[config.mk]
export PLATFORM = ihp-sg13g2
export DESIGN_NAME = mem_arbiter_flat
export DESIGN_NICKNAME = d
export VERILOG_FILES = /design/src/rtl/mem_arb_pkg.sv /design/src/rtl/mem_arbiter_if.sv /design/src/rtl/mem_arbiter.sv /design/src/flat_wrapper.sv
export SDC_FILE = /design/constraint.sdc
export NUM_CORES = 1
export LEC_CHECK = 0
export BUFFER_PORTS_ARGS = -buffer_cell sg13g2_buf_1
export CORE_MARGIN = 22
export CORE_UTILIZATION = 37
export DETAILED_ROUTE_END_ITERATION = 7
export GPL_ROUTABILITY_DRIVEN = 0
export PLACE_DENSITY = 0.73
export SLEW_MARGIN = 15
export SYNTH_ARGS = -nofsm -noshare
export SYNTH_HDL_FRONTEND = slang
export SYNTH_SLANG_ARGS = --single-unit
[constraint.sdc]
create_clock -name clk -period 1.2 [get_ports clk]
set_clock_uncertainty 0.05 [all_clocks]
set_input_delay 0.06 -clock clk [delete_from_list [all_inputs] [get_ports clk]]
set_output_delay 0.06 -clock clk [all_outputs]
set_load 0.02 [all_outputs]
[src/rtl/mem_arb_pkg.sv]
// Shared types and constants for the I/D backing-memory arbiter.
package mem_arb_pkg;

    localparam int WORD_BYTES = 4;

    typedef enum logic [1:0] {
        ARB_IDLE = 2'd0,
        ARB_XFER = 2'd1,
        ARB_DONE = 2'd2
    } arb_state_e;

    typedef enum logic {
        ARB_OWNER_I = 1'b0,
        ARB_OWNER_D = 1'b1
    } arb_owner_e;

endpackage

[src/rtl/mem_arbiter_if.sv]
// Bundle of requester-side and memory-side signals of mem_arbiter.
// master: the arbiter itself; slave: the caches and memory around it.
interface mem_arbiter_if #(
    parameter int LINE_WORDS = 8,
    parameter int ADDR_WIDTH = 32
);
    localparam int BEAT_W = $clog2(LINE_WORDS);

    logic                  i_req_i;
    logic [ADDR_WIDTH-1:0] i_addr_i;
    logic                  i_rvalid_o;
    logic [31:0]           i_rdata_o;
    logic [BEAT_W-1:0]     i_beat_o;
    logic                  i_done_o;

    logic                  d_req_i;
    logic                  d_we_i;
    logic [ADDR_WIDTH-1:0] d_addr_i;
    logic [31:0]           d_wdata_i;
    logic                  d_rvalid_o;
    logic [31:0]           d_rdata_o;
    logic [BEAT_W-1:0]     d_beat_o;
    logic                  d_done_o;

    logic                  mem_req_o;
    logic                  mem_we_o;
    logic [ADDR_WIDTH-1:0] mem_addr_o;
    logic [31:0]           mem_wdata_o;
    logic [31:0]           mem_rdata_i;
    logic                  mem_ready_i;

    logic                  busy_o;

    modport master (
        input  i_req_i, i_addr_i, d_req_i, d_we_i, d_addr_i, d_wdata_i,
               mem_rdata_i, mem_ready_i,
        output i_rvalid_o, i_rdata_o, i_beat_o, i_done_o,
               d_rvalid_o, d_rdata_o, d_beat_o, d_done_o,
               mem_req_o, mem_we_o, mem_addr_o, mem_wdata_o, busy_o
    );

    modport slave (
        output i_req_i, i_addr_i, d_req_i, d_we_i, d_addr_i, d_wdata_i,
               mem_rdata_i, mem_ready_i,
        input  i_rvalid_o, i_rdata_o, i_beat_o, i_done_o,
               d_rvalid_o, d_rdata_o, d_beat_o, d_done_o,
               mem_req_o, mem_we_o, mem_addr_o, mem_wdata_o, busy_o
    );

endinterface

[src/rtl/mem_arbiter.sv]
// Line-granular arbiter sharing one memory port between I refills and D refill/writeback.
// Define MEM_ARB_RR_EN for round-robin ties; default is fixed D-over-I priority.
module mem_arbiter
    import mem_arb_pkg::*;
#(
    parameter int LINE_WORDS = 8,
    parameter int ADDR_WIDTH = 32
) (
    input  logic          clk,
    input  logic          rst,
    mem_arbiter_if.master bus
);

    localparam int BEAT_W = $clog2(LINE_WORDS);
    localparam logic [BEAT_W-1:0]     LAST_BEAT = BEAT_W'(LINE_WORDS - 1);
    localparam logic [ADDR_WIDTH-1:0] LINE_MASK = ADDR_WIDTH'(LINE_WORDS * WORD_BYTES - 1);

    arb_state_e            state_r;
    arb_owner_e            owner_r;
    arb_owner_e            pick_s;
    logic [BEAT_W-1:0]     beat_r;
    logic                  we_r;
    logic [ADDR_WIDTH-1:0] base_r;
    logic                  req_any_s;

    function automatic logic [ADDR_WIDTH-1:0] line_base(input logic [ADDR_WIDTH-1:0] addr);
        return addr & ~LINE_MASK;
    endfunction

    assign req_any_s = bus.i_req_i | bus.d_req_i;

`ifdef MEM_ARB_RR_EN
    arb_owner_e last_owner_r;

    // Round-robin pick: a tie goes to whoever did not own the previous line
    always_comb begin
        pick_s = ARB_OWNER_D;
        if (bus.i_req_i && bus.d_req_i) begin
            if (last_owner_r == ARB_OWNER_D) begin
                pick_s = ARB_OWNER_I;
            end else begin
                pick_s = ARB_OWNER_D;
            end
        end else if (bus.i_req_i) begin
            pick_s = ARB_OWNER_I;
        end else begin
            pick_s = ARB_OWNER_D;
        end
    end

    // Remember the owner of the most recently completed line
    always_ff @(posedge clk) begin
        if (rst) begin
            last_owner_r <= ARB_OWNER_D;
        end else if (state_r == ARB_DONE) begin
            last_owner_r <= owner_r;
        end
    end
`else
    // Fixed priority pick: D always beats I
    always_comb begin
        pick_s = ARB_OWNER_D;
        if (bus.d_req_i) begin
            pick_s = ARB_OWNER_D;
        end else if (bus.i_req_i) begin
            pick_s = ARB_OWNER_I;
        end else begin
            pick_s = ARB_OWNER_D;
        end
    end
`endif

    // Transaction FSM and beat counter; grant is registered only from IDLE
    always_ff @(posedge clk) begin
        if (rst) begin
            state_r <= ARB_IDLE;
            owner_r <= ARB_OWNER_D;
            beat_r  <= '0;
            we_r    <= 1'b0;
            base_r  <= '0;
        end else begin
            case (state_r)
                ARB_IDLE: begin
                    if (req_any_s) begin
                        owner_r <= pick_s;
                        beat_r  <= '0;
                        state_r <= ARB_XFER;
                        if (pick_s == ARB_OWNER_D) begin
                            base_r <= line_base(bus.d_addr_i);
                            we_r   <= bus.d_we_i;
                        end else begin
                            base_r <= line_base(bus.i_addr_i);
                            we_r   <= 1'b0;
                        end
                    end
                end
                ARB_XFER: begin
                    // Counter wraps to zero exactly as the last beat completes
                    if (bus.mem_ready_i) begin
                        beat_r <= beat_r + BEAT_W'(1);
                        if (beat_r == LAST_BEAT) begin
                            state_r <= ARB_DONE;
                        end
                    end
                end
                ARB_DONE: begin
                    state_r <= ARB_IDLE;
                end
                default: begin
                    state_r <= ARB_IDLE;
                end
            endcase
        end
    end

    // Output decode: memory beat, owner-side beat/rvalid, and the done pulse
    always_comb begin
        bus.mem_req_o   = 1'b0;
        bus.mem_we_o    = 1'b0;
        bus.mem_addr_o  = '0;
        bus.mem_wdata_o = 32'd0;
        bus.i_rvalid_o  = 1'b0;
        bus.d_rvalid_o  = 1'b0;
        bus.i_beat_o    = '0;
        bus.d_beat_o    = '0;
        bus.i_done_o    = 1'b0;
        bus.d_done_o    = 1'b0;
        bus.i_rdata_o   = bus.mem_rdata_i;
        bus.d_rdata_o   = bus.mem_rdata_i;
        bus.busy_o      = (state_r != ARB_IDLE);
        case (state_r)
            ARB_XFER: begin
                bus.mem_req_o   = 1'b1;
                bus.mem_we_o    = (owner_r == ARB_OWNER_D) && we_r;
                bus.mem_addr_o  = base_r + (ADDR_WIDTH'(beat_r) * ADDR_WIDTH'(WORD_BYTES));
                bus.mem_wdata_o = bus.d_wdata_i;
                if (owner_r == ARB_OWNER_D) begin
                    bus.d_beat_o   = beat_r;
                    bus.d_rvalid_o = bus.mem_ready_i && !we_r;
                end else begin
                    bus.i_beat_o   = beat_r;
                    bus.i_rvalid_o = bus.mem_ready_i;
                end
            end
            ARB_DONE: begin
                if (owner_r == ARB_OWNER_D) begin
                    bus.d_done_o = 1'b1;
                end else begin
                    bus.i_done_o = 1'b1;
                end
            end
            default: begin
                bus.mem_req_o = 1'b0;
            end
        endcase
    end

endmodule

[src/flat_wrapper.sv]
// flat-port wrapper written by rule: the top's interface ports become plain ports
module mem_arbiter_flat import mem_arb_pkg::*;
#(
    parameter int LINE_WORDS = 8,
    parameter int ADDR_WIDTH = 32
)
  (clk, rst, bus_i_req_i, bus_i_addr_i, bus_d_req_i, bus_d_we_i, bus_d_addr_i, bus_d_wdata_i, bus_mem_rdata_i, bus_mem_ready_i, bus_i_rvalid_o, bus_i_rdata_o, bus_i_beat_o, bus_i_done_o, bus_d_rvalid_o, bus_d_rdata_o, bus_d_beat_o, bus_d_done_o, bus_mem_req_o, bus_mem_we_o, bus_mem_addr_o, bus_mem_wdata_o, bus_busy_o);
  mem_arbiter_if #(.LINE_WORDS(LINE_WORDS), .ADDR_WIDTH(ADDR_WIDTH)) bus_i ();
  input  logic clk;
  input  logic rst;
  input wire logic [$bits(bus_i.i_req_i)-1:0] bus_i_req_i;
  input wire logic [$bits(bus_i.i_addr_i)-1:0] bus_i_addr_i;
  input wire logic [$bits(bus_i.d_req_i)-1:0] bus_d_req_i;
  input wire logic [$bits(bus_i.d_we_i)-1:0] bus_d_we_i;
  input wire logic [$bits(bus_i.d_addr_i)-1:0] bus_d_addr_i;
  input wire logic [$bits(bus_i.d_wdata_i)-1:0] bus_d_wdata_i;
  input wire logic [$bits(bus_i.mem_rdata_i)-1:0] bus_mem_rdata_i;
  input wire logic [$bits(bus_i.mem_ready_i)-1:0] bus_mem_ready_i;
  output wire logic [$bits(bus_i.i_rvalid_o)-1:0] bus_i_rvalid_o;
  output wire logic [$bits(bus_i.i_rdata_o)-1:0] bus_i_rdata_o;
  output wire logic [$bits(bus_i.i_beat_o)-1:0] bus_i_beat_o;
  output wire logic [$bits(bus_i.i_done_o)-1:0] bus_i_done_o;
  output wire logic [$bits(bus_i.d_rvalid_o)-1:0] bus_d_rvalid_o;
  output wire logic [$bits(bus_i.d_rdata_o)-1:0] bus_d_rdata_o;
  output wire logic [$bits(bus_i.d_beat_o)-1:0] bus_d_beat_o;
  output wire logic [$bits(bus_i.d_done_o)-1:0] bus_d_done_o;
  output wire logic [$bits(bus_i.mem_req_o)-1:0] bus_mem_req_o;
  output wire logic [$bits(bus_i.mem_we_o)-1:0] bus_mem_we_o;
  output wire logic [$bits(bus_i.mem_addr_o)-1:0] bus_mem_addr_o;
  output wire logic [$bits(bus_i.mem_wdata_o)-1:0] bus_mem_wdata_o;
  output wire logic [$bits(bus_i.busy_o)-1:0] bus_busy_o;
  assign bus_i.i_req_i = bus_i_req_i;
  assign bus_i.i_addr_i = bus_i_addr_i;
  assign bus_i.d_req_i = bus_d_req_i;
  assign bus_i.d_we_i = bus_d_we_i;
  assign bus_i.d_addr_i = bus_d_addr_i;
  assign bus_i.d_wdata_i = bus_d_wdata_i;
  assign bus_i.mem_rdata_i = bus_mem_rdata_i;
  assign bus_i.mem_ready_i = bus_mem_ready_i;
  assign bus_i_rvalid_o = bus_i.i_rvalid_o;
  assign bus_i_rdata_o = bus_i.i_rdata_o;
  assign bus_i_beat_o = bus_i.i_beat_o;
  assign bus_i_done_o = bus_i.i_done_o;
  assign bus_d_rvalid_o = bus_i.d_rvalid_o;
  assign bus_d_rdata_o = bus_i.d_rdata_o;
  assign bus_d_beat_o = bus_i.d_beat_o;
  assign bus_d_done_o = bus_i.d_done_o;
  assign bus_mem_req_o = bus_i.mem_req_o;
  assign bus_mem_we_o = bus_i.mem_we_o;
  assign bus_mem_addr_o = bus_i.mem_addr_o;
  assign bus_mem_wdata_o = bus_i.mem_wdata_o;
  assign bus_busy_o = bus_i.busy_o;
  mem_arbiter #(.LINE_WORDS(LINE_WORDS), .ADDR_WIDTH(ADDR_WIDTH)) u_core (.clk(clk), .rst(rst), .bus(bus_i));
endmodule
Word level (Yosys, flattened, before mapping)
Index checks and enable logic that the tools add are counted.

Output and inout bits: 141. Memories: 0. Register bits: 39. Logic and storage cells: 50. Memory bits (read-only): 0. Input port bits: 134. Bits in writable memories: 0. Bits in latches: 0.

Divide/modulo/power cells: 0. Reductions and logical operators: 9. Multiply operators: 0. Equality and inequality tests: 6. Multiplexer cells: 27. $add $sub $neg: 2. Bitwise logic cells: 1. Order comparisons: 0. Shift-type cells: 0.

Operators by type and width (count): 32-bit two-way mux (3); 32-bit by 5-bit adder with 32-bit output (1); 3-bit two-way mux (6); 1-bit two-way mux (13); 2-bit two-way mux (3); 3-bit case mux with 2 select lines (1); 3-bit AND reduction (2); 2-bit by 1-bit != test with 1-bit output (second input constant) (2); 2-bit case mux with 2 select lines (1); 2-bit nonzero test (2); 3-bit by 1-bit adder with 3-bit output (second input constant) (1); 3-bit == test (second input constant) (1); 2-bit by 1-bit == test with 1-bit output (second input constant) (1); 2-bit == test (second input constant) (1); 1-bit logical AND (2); 2-bit logical NOT (1); 2-bit != test (second input constant) (1); 2-bit AND reduction (1); 1-bit logical NOT (1); 1-bit OR (1).

Longest topological paths before layout
Word-level depth: 4. Depth in mapped cells: 6. Gate-level depth less buffers: 4.

Worst setup path after synthesis
Ideal clock, no wire load.

Path type: register to register. Start point: register u_core.state_r[0]. End point: register u_core.base_r[11]. Clock period less this slack: 0.892 ns. Setup time: 0.128 ns. Setup slack: 0.308 ns. Path buffers: 2. Stages on the path, launching flop included: 7. Arrival time: 0.714 ns. Data required time: 1.022 ns. Path through: dfrbpq_1 -> nor2_2 -> nor2b_2 -> buf_8 -> buf_16 -> nor2_2 -> nor3_2.

Cells in the longest elaborated chain, start to end: 2.

Ends and longest elaborated chain: start, declared (RTL line mem_arbiter.sv:18) `arb_state_e state_r;`; start signal, assigned (RTL line mem_arbiter.sv:76) `state_r <= ARB_IDLE;`; start signal, assigned (RTL line mem_arbiter.sv:87) `state_r <= ARB_XFER;`; start signal, assigned (RTL line mem_arbiter.sv:102) `state_r <= ARB_DONE;`; 2-bit logical NOT (RTL line mem_arbiter.sv:82) `case (state_r)`; 2-bit AND reduction (no line); end signal, assigned (RTL line mem_arbiter.sv:89) `base_r <= line_base(bus.d_addr_i);`; end signal, assigned (RTL line mem_arbiter.sv:92) `base_r <= line_base(bus.i_addr_i);`; end, declared (RTL line mem_arbiter.sv:23) `logic [ADDR_WIDTH-1:0] base_r;`.

Every way passes these cells. A chain may end at the register's enable or synchronous reset.

Final worst setup path
Start point: register u_core.state_r[1]. End point: register u_core.we_r.

Cells in the longest elaborated chain, start to end: 2.

Ends and longest elaborated chain: 2-bit logical NOT (RTL line mem_arbiter.sv:82); 2-bit AND reduction (no line); end signal, assigned (RTL line mem_arbiter.sv:90) `we_r <= bus.d_we_i;`; end, declared (RTL line mem_arbiter.sv:22) `logic we_r;`.

Every way passes these cells.

==> flow_summary.yaml <==
routing:
  drc: 0
  wire_per_inst_um: 25.25
  metal4WireLength_um: 140
  ant_nets: 0
  wl_metal2_um: 6881
  via_count: 2434
  drt-vias-per-instance: 4.699
  wl_um: 13080
  drt_first_iter_violations: 89
  dr_wl_metal3_um: 6059
  drt-pass1-iter-count: 4
finish:
  multi_input_area_sq_um: 2437
  drive_gt1_share_pct: 25.29
  stdcell_count: 518
  nNetsFinal: 648
  mostFrequentLayoutCells: "buf_1, and2_1, nor2_2, tiehi, dfrbpq_1"
  fin_util_pct: 49.77
  register_area_sq_um: 1669
  fill_cells: 788
  n_antenna_cell: 0
  syn2layout_area_growth_pct: 31.05
  final_common_cell: "buf_1"
  final_area_sq_um: 6555
clock_network:
  ctsHtreeMaxLevel: 3
  cts_tree: "built"
  cts.clk_slew.worst_paths_ns: 0.04
  clock_latency_ns: 0.23
  cts_root_buf: "buf_4"
  cts_sinks: 34
  cts-buffers-inserted: 9
  clock_path_buffers: 2
global_route:
  gr-usage-metal4_pct: 0.3189
  grt_use_metal3_pct: 10.73
  gr-usage-all-layers_pct: 6.709
  antenna_found_initial: 0
  grt_pass1_vias: 2586
  metal2_usage_pct: 16.49
  grt_pass1_wl_um: 19070
  grt_overflow: 0
  grt_busiest_layer: "Metal2"
  grt_max_degree: 9
hold_path:
  whs_endpoint: "u_core.base_r[8]"
  hp-class: "in2reg"
  min_from: "rst"
  worstHoldPathCells: 2
setup_path:
  arrival_ns: 1.19
  startpoint_type: "flip-flop"
  cp_cell_sequence: "buf_4 > nor2_2 > nand3_1 > dlygate4sd3_1 > a21oi_1"
  reg2reg_slack_ns: 0.06
  end_kind: "flip-flop"
  r2r-end: "u_core.we_r"
  r2r_cells: 5
  critical-path-slowest-cell: "dlygate4sd3_1"
  crit_required_ns: 1.25
  reg2reg_from: "u_core.state_r[1]"
  cp_max_fo: 7
  crit_type: "reg2reg"
  cp_slowest_stage_delay_ns: 0.40
run_status:
  outcome: "complete, no violations"
power_and_ir_drop:
  clockPowerShare_pct: 19.7
  p_int_mw: 2.254
  powerDensity_nw_per_um2: 442.6
  p_comb_share_pct: 23.2
  p_total_mw: 2.902
  cellLeakagePower_nw: 458.3
  ir_drop_uv: 5111
  power_switching_mw: 0.6477
  sequentialPowerShare_pct: 57.2
  switching_share_pct: 22.32
floorplanning:
  pin_count: 275
  initial_utilization_pct: 37.98
  die_w_um: 160.3
  die_area_sq_um: 25690
  die_h_um: 160.3
  n_tap_cell: 0
  core-area_sq_um: 13170
  rows: 30
synthesis:
  netlist_instances: 344
  syn_avg_cell_area_sq_um: 14.54
  syn_area_sq_um: 5002
  seq_area_frac_synth_pct: 33.30
  ys_warn_count: 1
  ys_types: 28
  synth-seq-cells: 34
sta:
  min_period_over_period_pct: 95.41
  rsz0062_at_grt: "yes"
  whs_ns: 0.05561
  fin_crit_ns: 1.145
  hold_violations: 0
  slew_headroom_pct: 87.40
  drv_fanout: 0
  final_max_slew_viol_count: 0
  fmax_ghz: 0.8734
  worst_slew_pin_slew_ns: 0.3160
  finalSetupViolCount: 0
placed_design:
  dp_cells: 493
  portBuffers: 166
  place.detailed.hpwl_um: 10910
  placed_cell_area_sq_um: 5953
job:
  maxCapViolations: 0
-- logic make-up (layout without fill, tap and decap cells) --
| kind of cell | Yosys count | count (layout) | share of synthesized area (%) |
|---|---|---|---|
| simple gates | 181 | 181 | 36.63 |
| compound gates | 7 | 7 | 1.631 |
| buf+inv | 92 | 232 | 17.99 |
| flops | 34 | 34 | 33.30 |
| other cells | 2 | 36 | 0.2902 |
| mux | 28 | 28 | 10.16 |
-- layer usage --
| metal | vias up | part of all wire [%] |
|---|---|---|
| Metal5 | - | 0 |
| Metal4 | 0 | 1.1 |
| Metal3 | 44 | 46 |
| Metal2 | 1026 | 53 |
| Metal1 | 1364 | - |
-- registers in the layout (all words and copies together) (netlist names) --
register	flops
u_core.owner_r	1
u_core.we_r	1
u_core.state_r	2
u_core.base_r	27
u_core.beat_r	3
-- Yosys cell counts --
master | instances | area [sq um]
nand2b_1 | 3 | 27.22
buf_1 | 70 | 508.0
buf_4 | 1 | 14.52
mux2_1 | 28 | 508.0
nand2_1 | 4 | 29.03
a221oi_1 | 2 | 29.03
o21ai_1 | 1 | 9.072
nor2_2 | 42 | 457.2
a21o_1 | 1 | 12.70
dfrbpq_1 | 34 | 1666
nor2b_1 | 3 | 27.22
nor4_1 | 1 | 10.89
nor3_2 | 20 | 326.6
inv_2 | 1 | 7.258
buf_2 | 8 | 72.58
a22oi_1 | 2 | 21.70
inv_1 | 4 | 21.77
nor2_1 | 19 | 137.9
buf_16 | 4 | 181.4
nand2b_2 | 1 | 14.52
nor3_1 | 11 | 99.79
a21oi_1 | 1 | 9.072
tielo | 1 | 7.258
nand3_1 | 3 | 27.22
nor2b_2 | 1 | 12.70
and2_1 | 73 | 662.3
buf_8 | 4 | 94.35
tiehi | 1 | 7.258
-- layout make-up --
class / instances / share of cell area, %
Inverter: 5 / 0.4428
Sequential cell: 34 / 25.46
Timing Repair Buffer: 212 / 30.45
Clock buffer: 9 / 1.993
Clock inverter: 6 / 0.4982
Multi-Input combinational cell: 216 / 37.17
Tie cell: 36 / 3.986
-- power by group through the flow --
stage	Sequential, mW	Clock [mW]	Combinational [mW]
final	1.66	0.571	0.673
after global routing	1.66	0.641	0.736
after CTS	1.66	0.594	0.626
after detailed placement	1.67	0	0.597
after floorplan	1.67	0	0.538
after global placement	1.67	0	0.584
-- worst max path at each step --
stage	start	end	slack (ns)	cells after the start
finish	u_core.state_r[1]	u_core.we_r	0.06	5
global route	u_core.state_r[0]	bus_mem_wdata_o[15]	-0.02	7
CTS	u_core.state_r[0]	bus_d_beat_o[0]	0.02	6
detailed placement	u_core.state_r[1]	bus_mem_wdata_o[14]	0.03	7
global placement	u_core.state_r[1]	bus_mem_addr_o[7]	0.04	5
floorplan	u_core.state_r[0]	u_core.base_r[11]	0.31	6
-- critical path, delay by kind of cell, from the launching register on --
| kind | cells | cell delay, ns |
|---|---|---|
| flip-flops | 1 | 0.19 |
| AND/OR/NAND/NOR | 2 | 0.20 |
| AO/OA/AOI/OAI | 1 | 0.08 |
| buffers and inverters | 2 | 0.49 |
-- repair_timing --
| action | CTS | global route |
|---|---|---|
| setup endpoints to repair | 54 | 61 |
| hold buffers | 2 | 0 |
| cloned | 0 | 0 |
| setup buffers | 3 | 5 |
| resized for setup | 25 | 38 |
| endpoints found under the hold margin | 1 | 0 |
| pin swaps | 2 | 7 |
-- stage by stage --
step	worst slack, ns	setup TNS (ns)
final	0.05505	0
after global routing	-0.02100	-0.04177
after CTS	0.01975	0
after detailed placement	0.02822	0
after global placement	0.03749	0
after floorplan	0.3081	0
No activity file was read; power rests on OpenSTA's default activity.
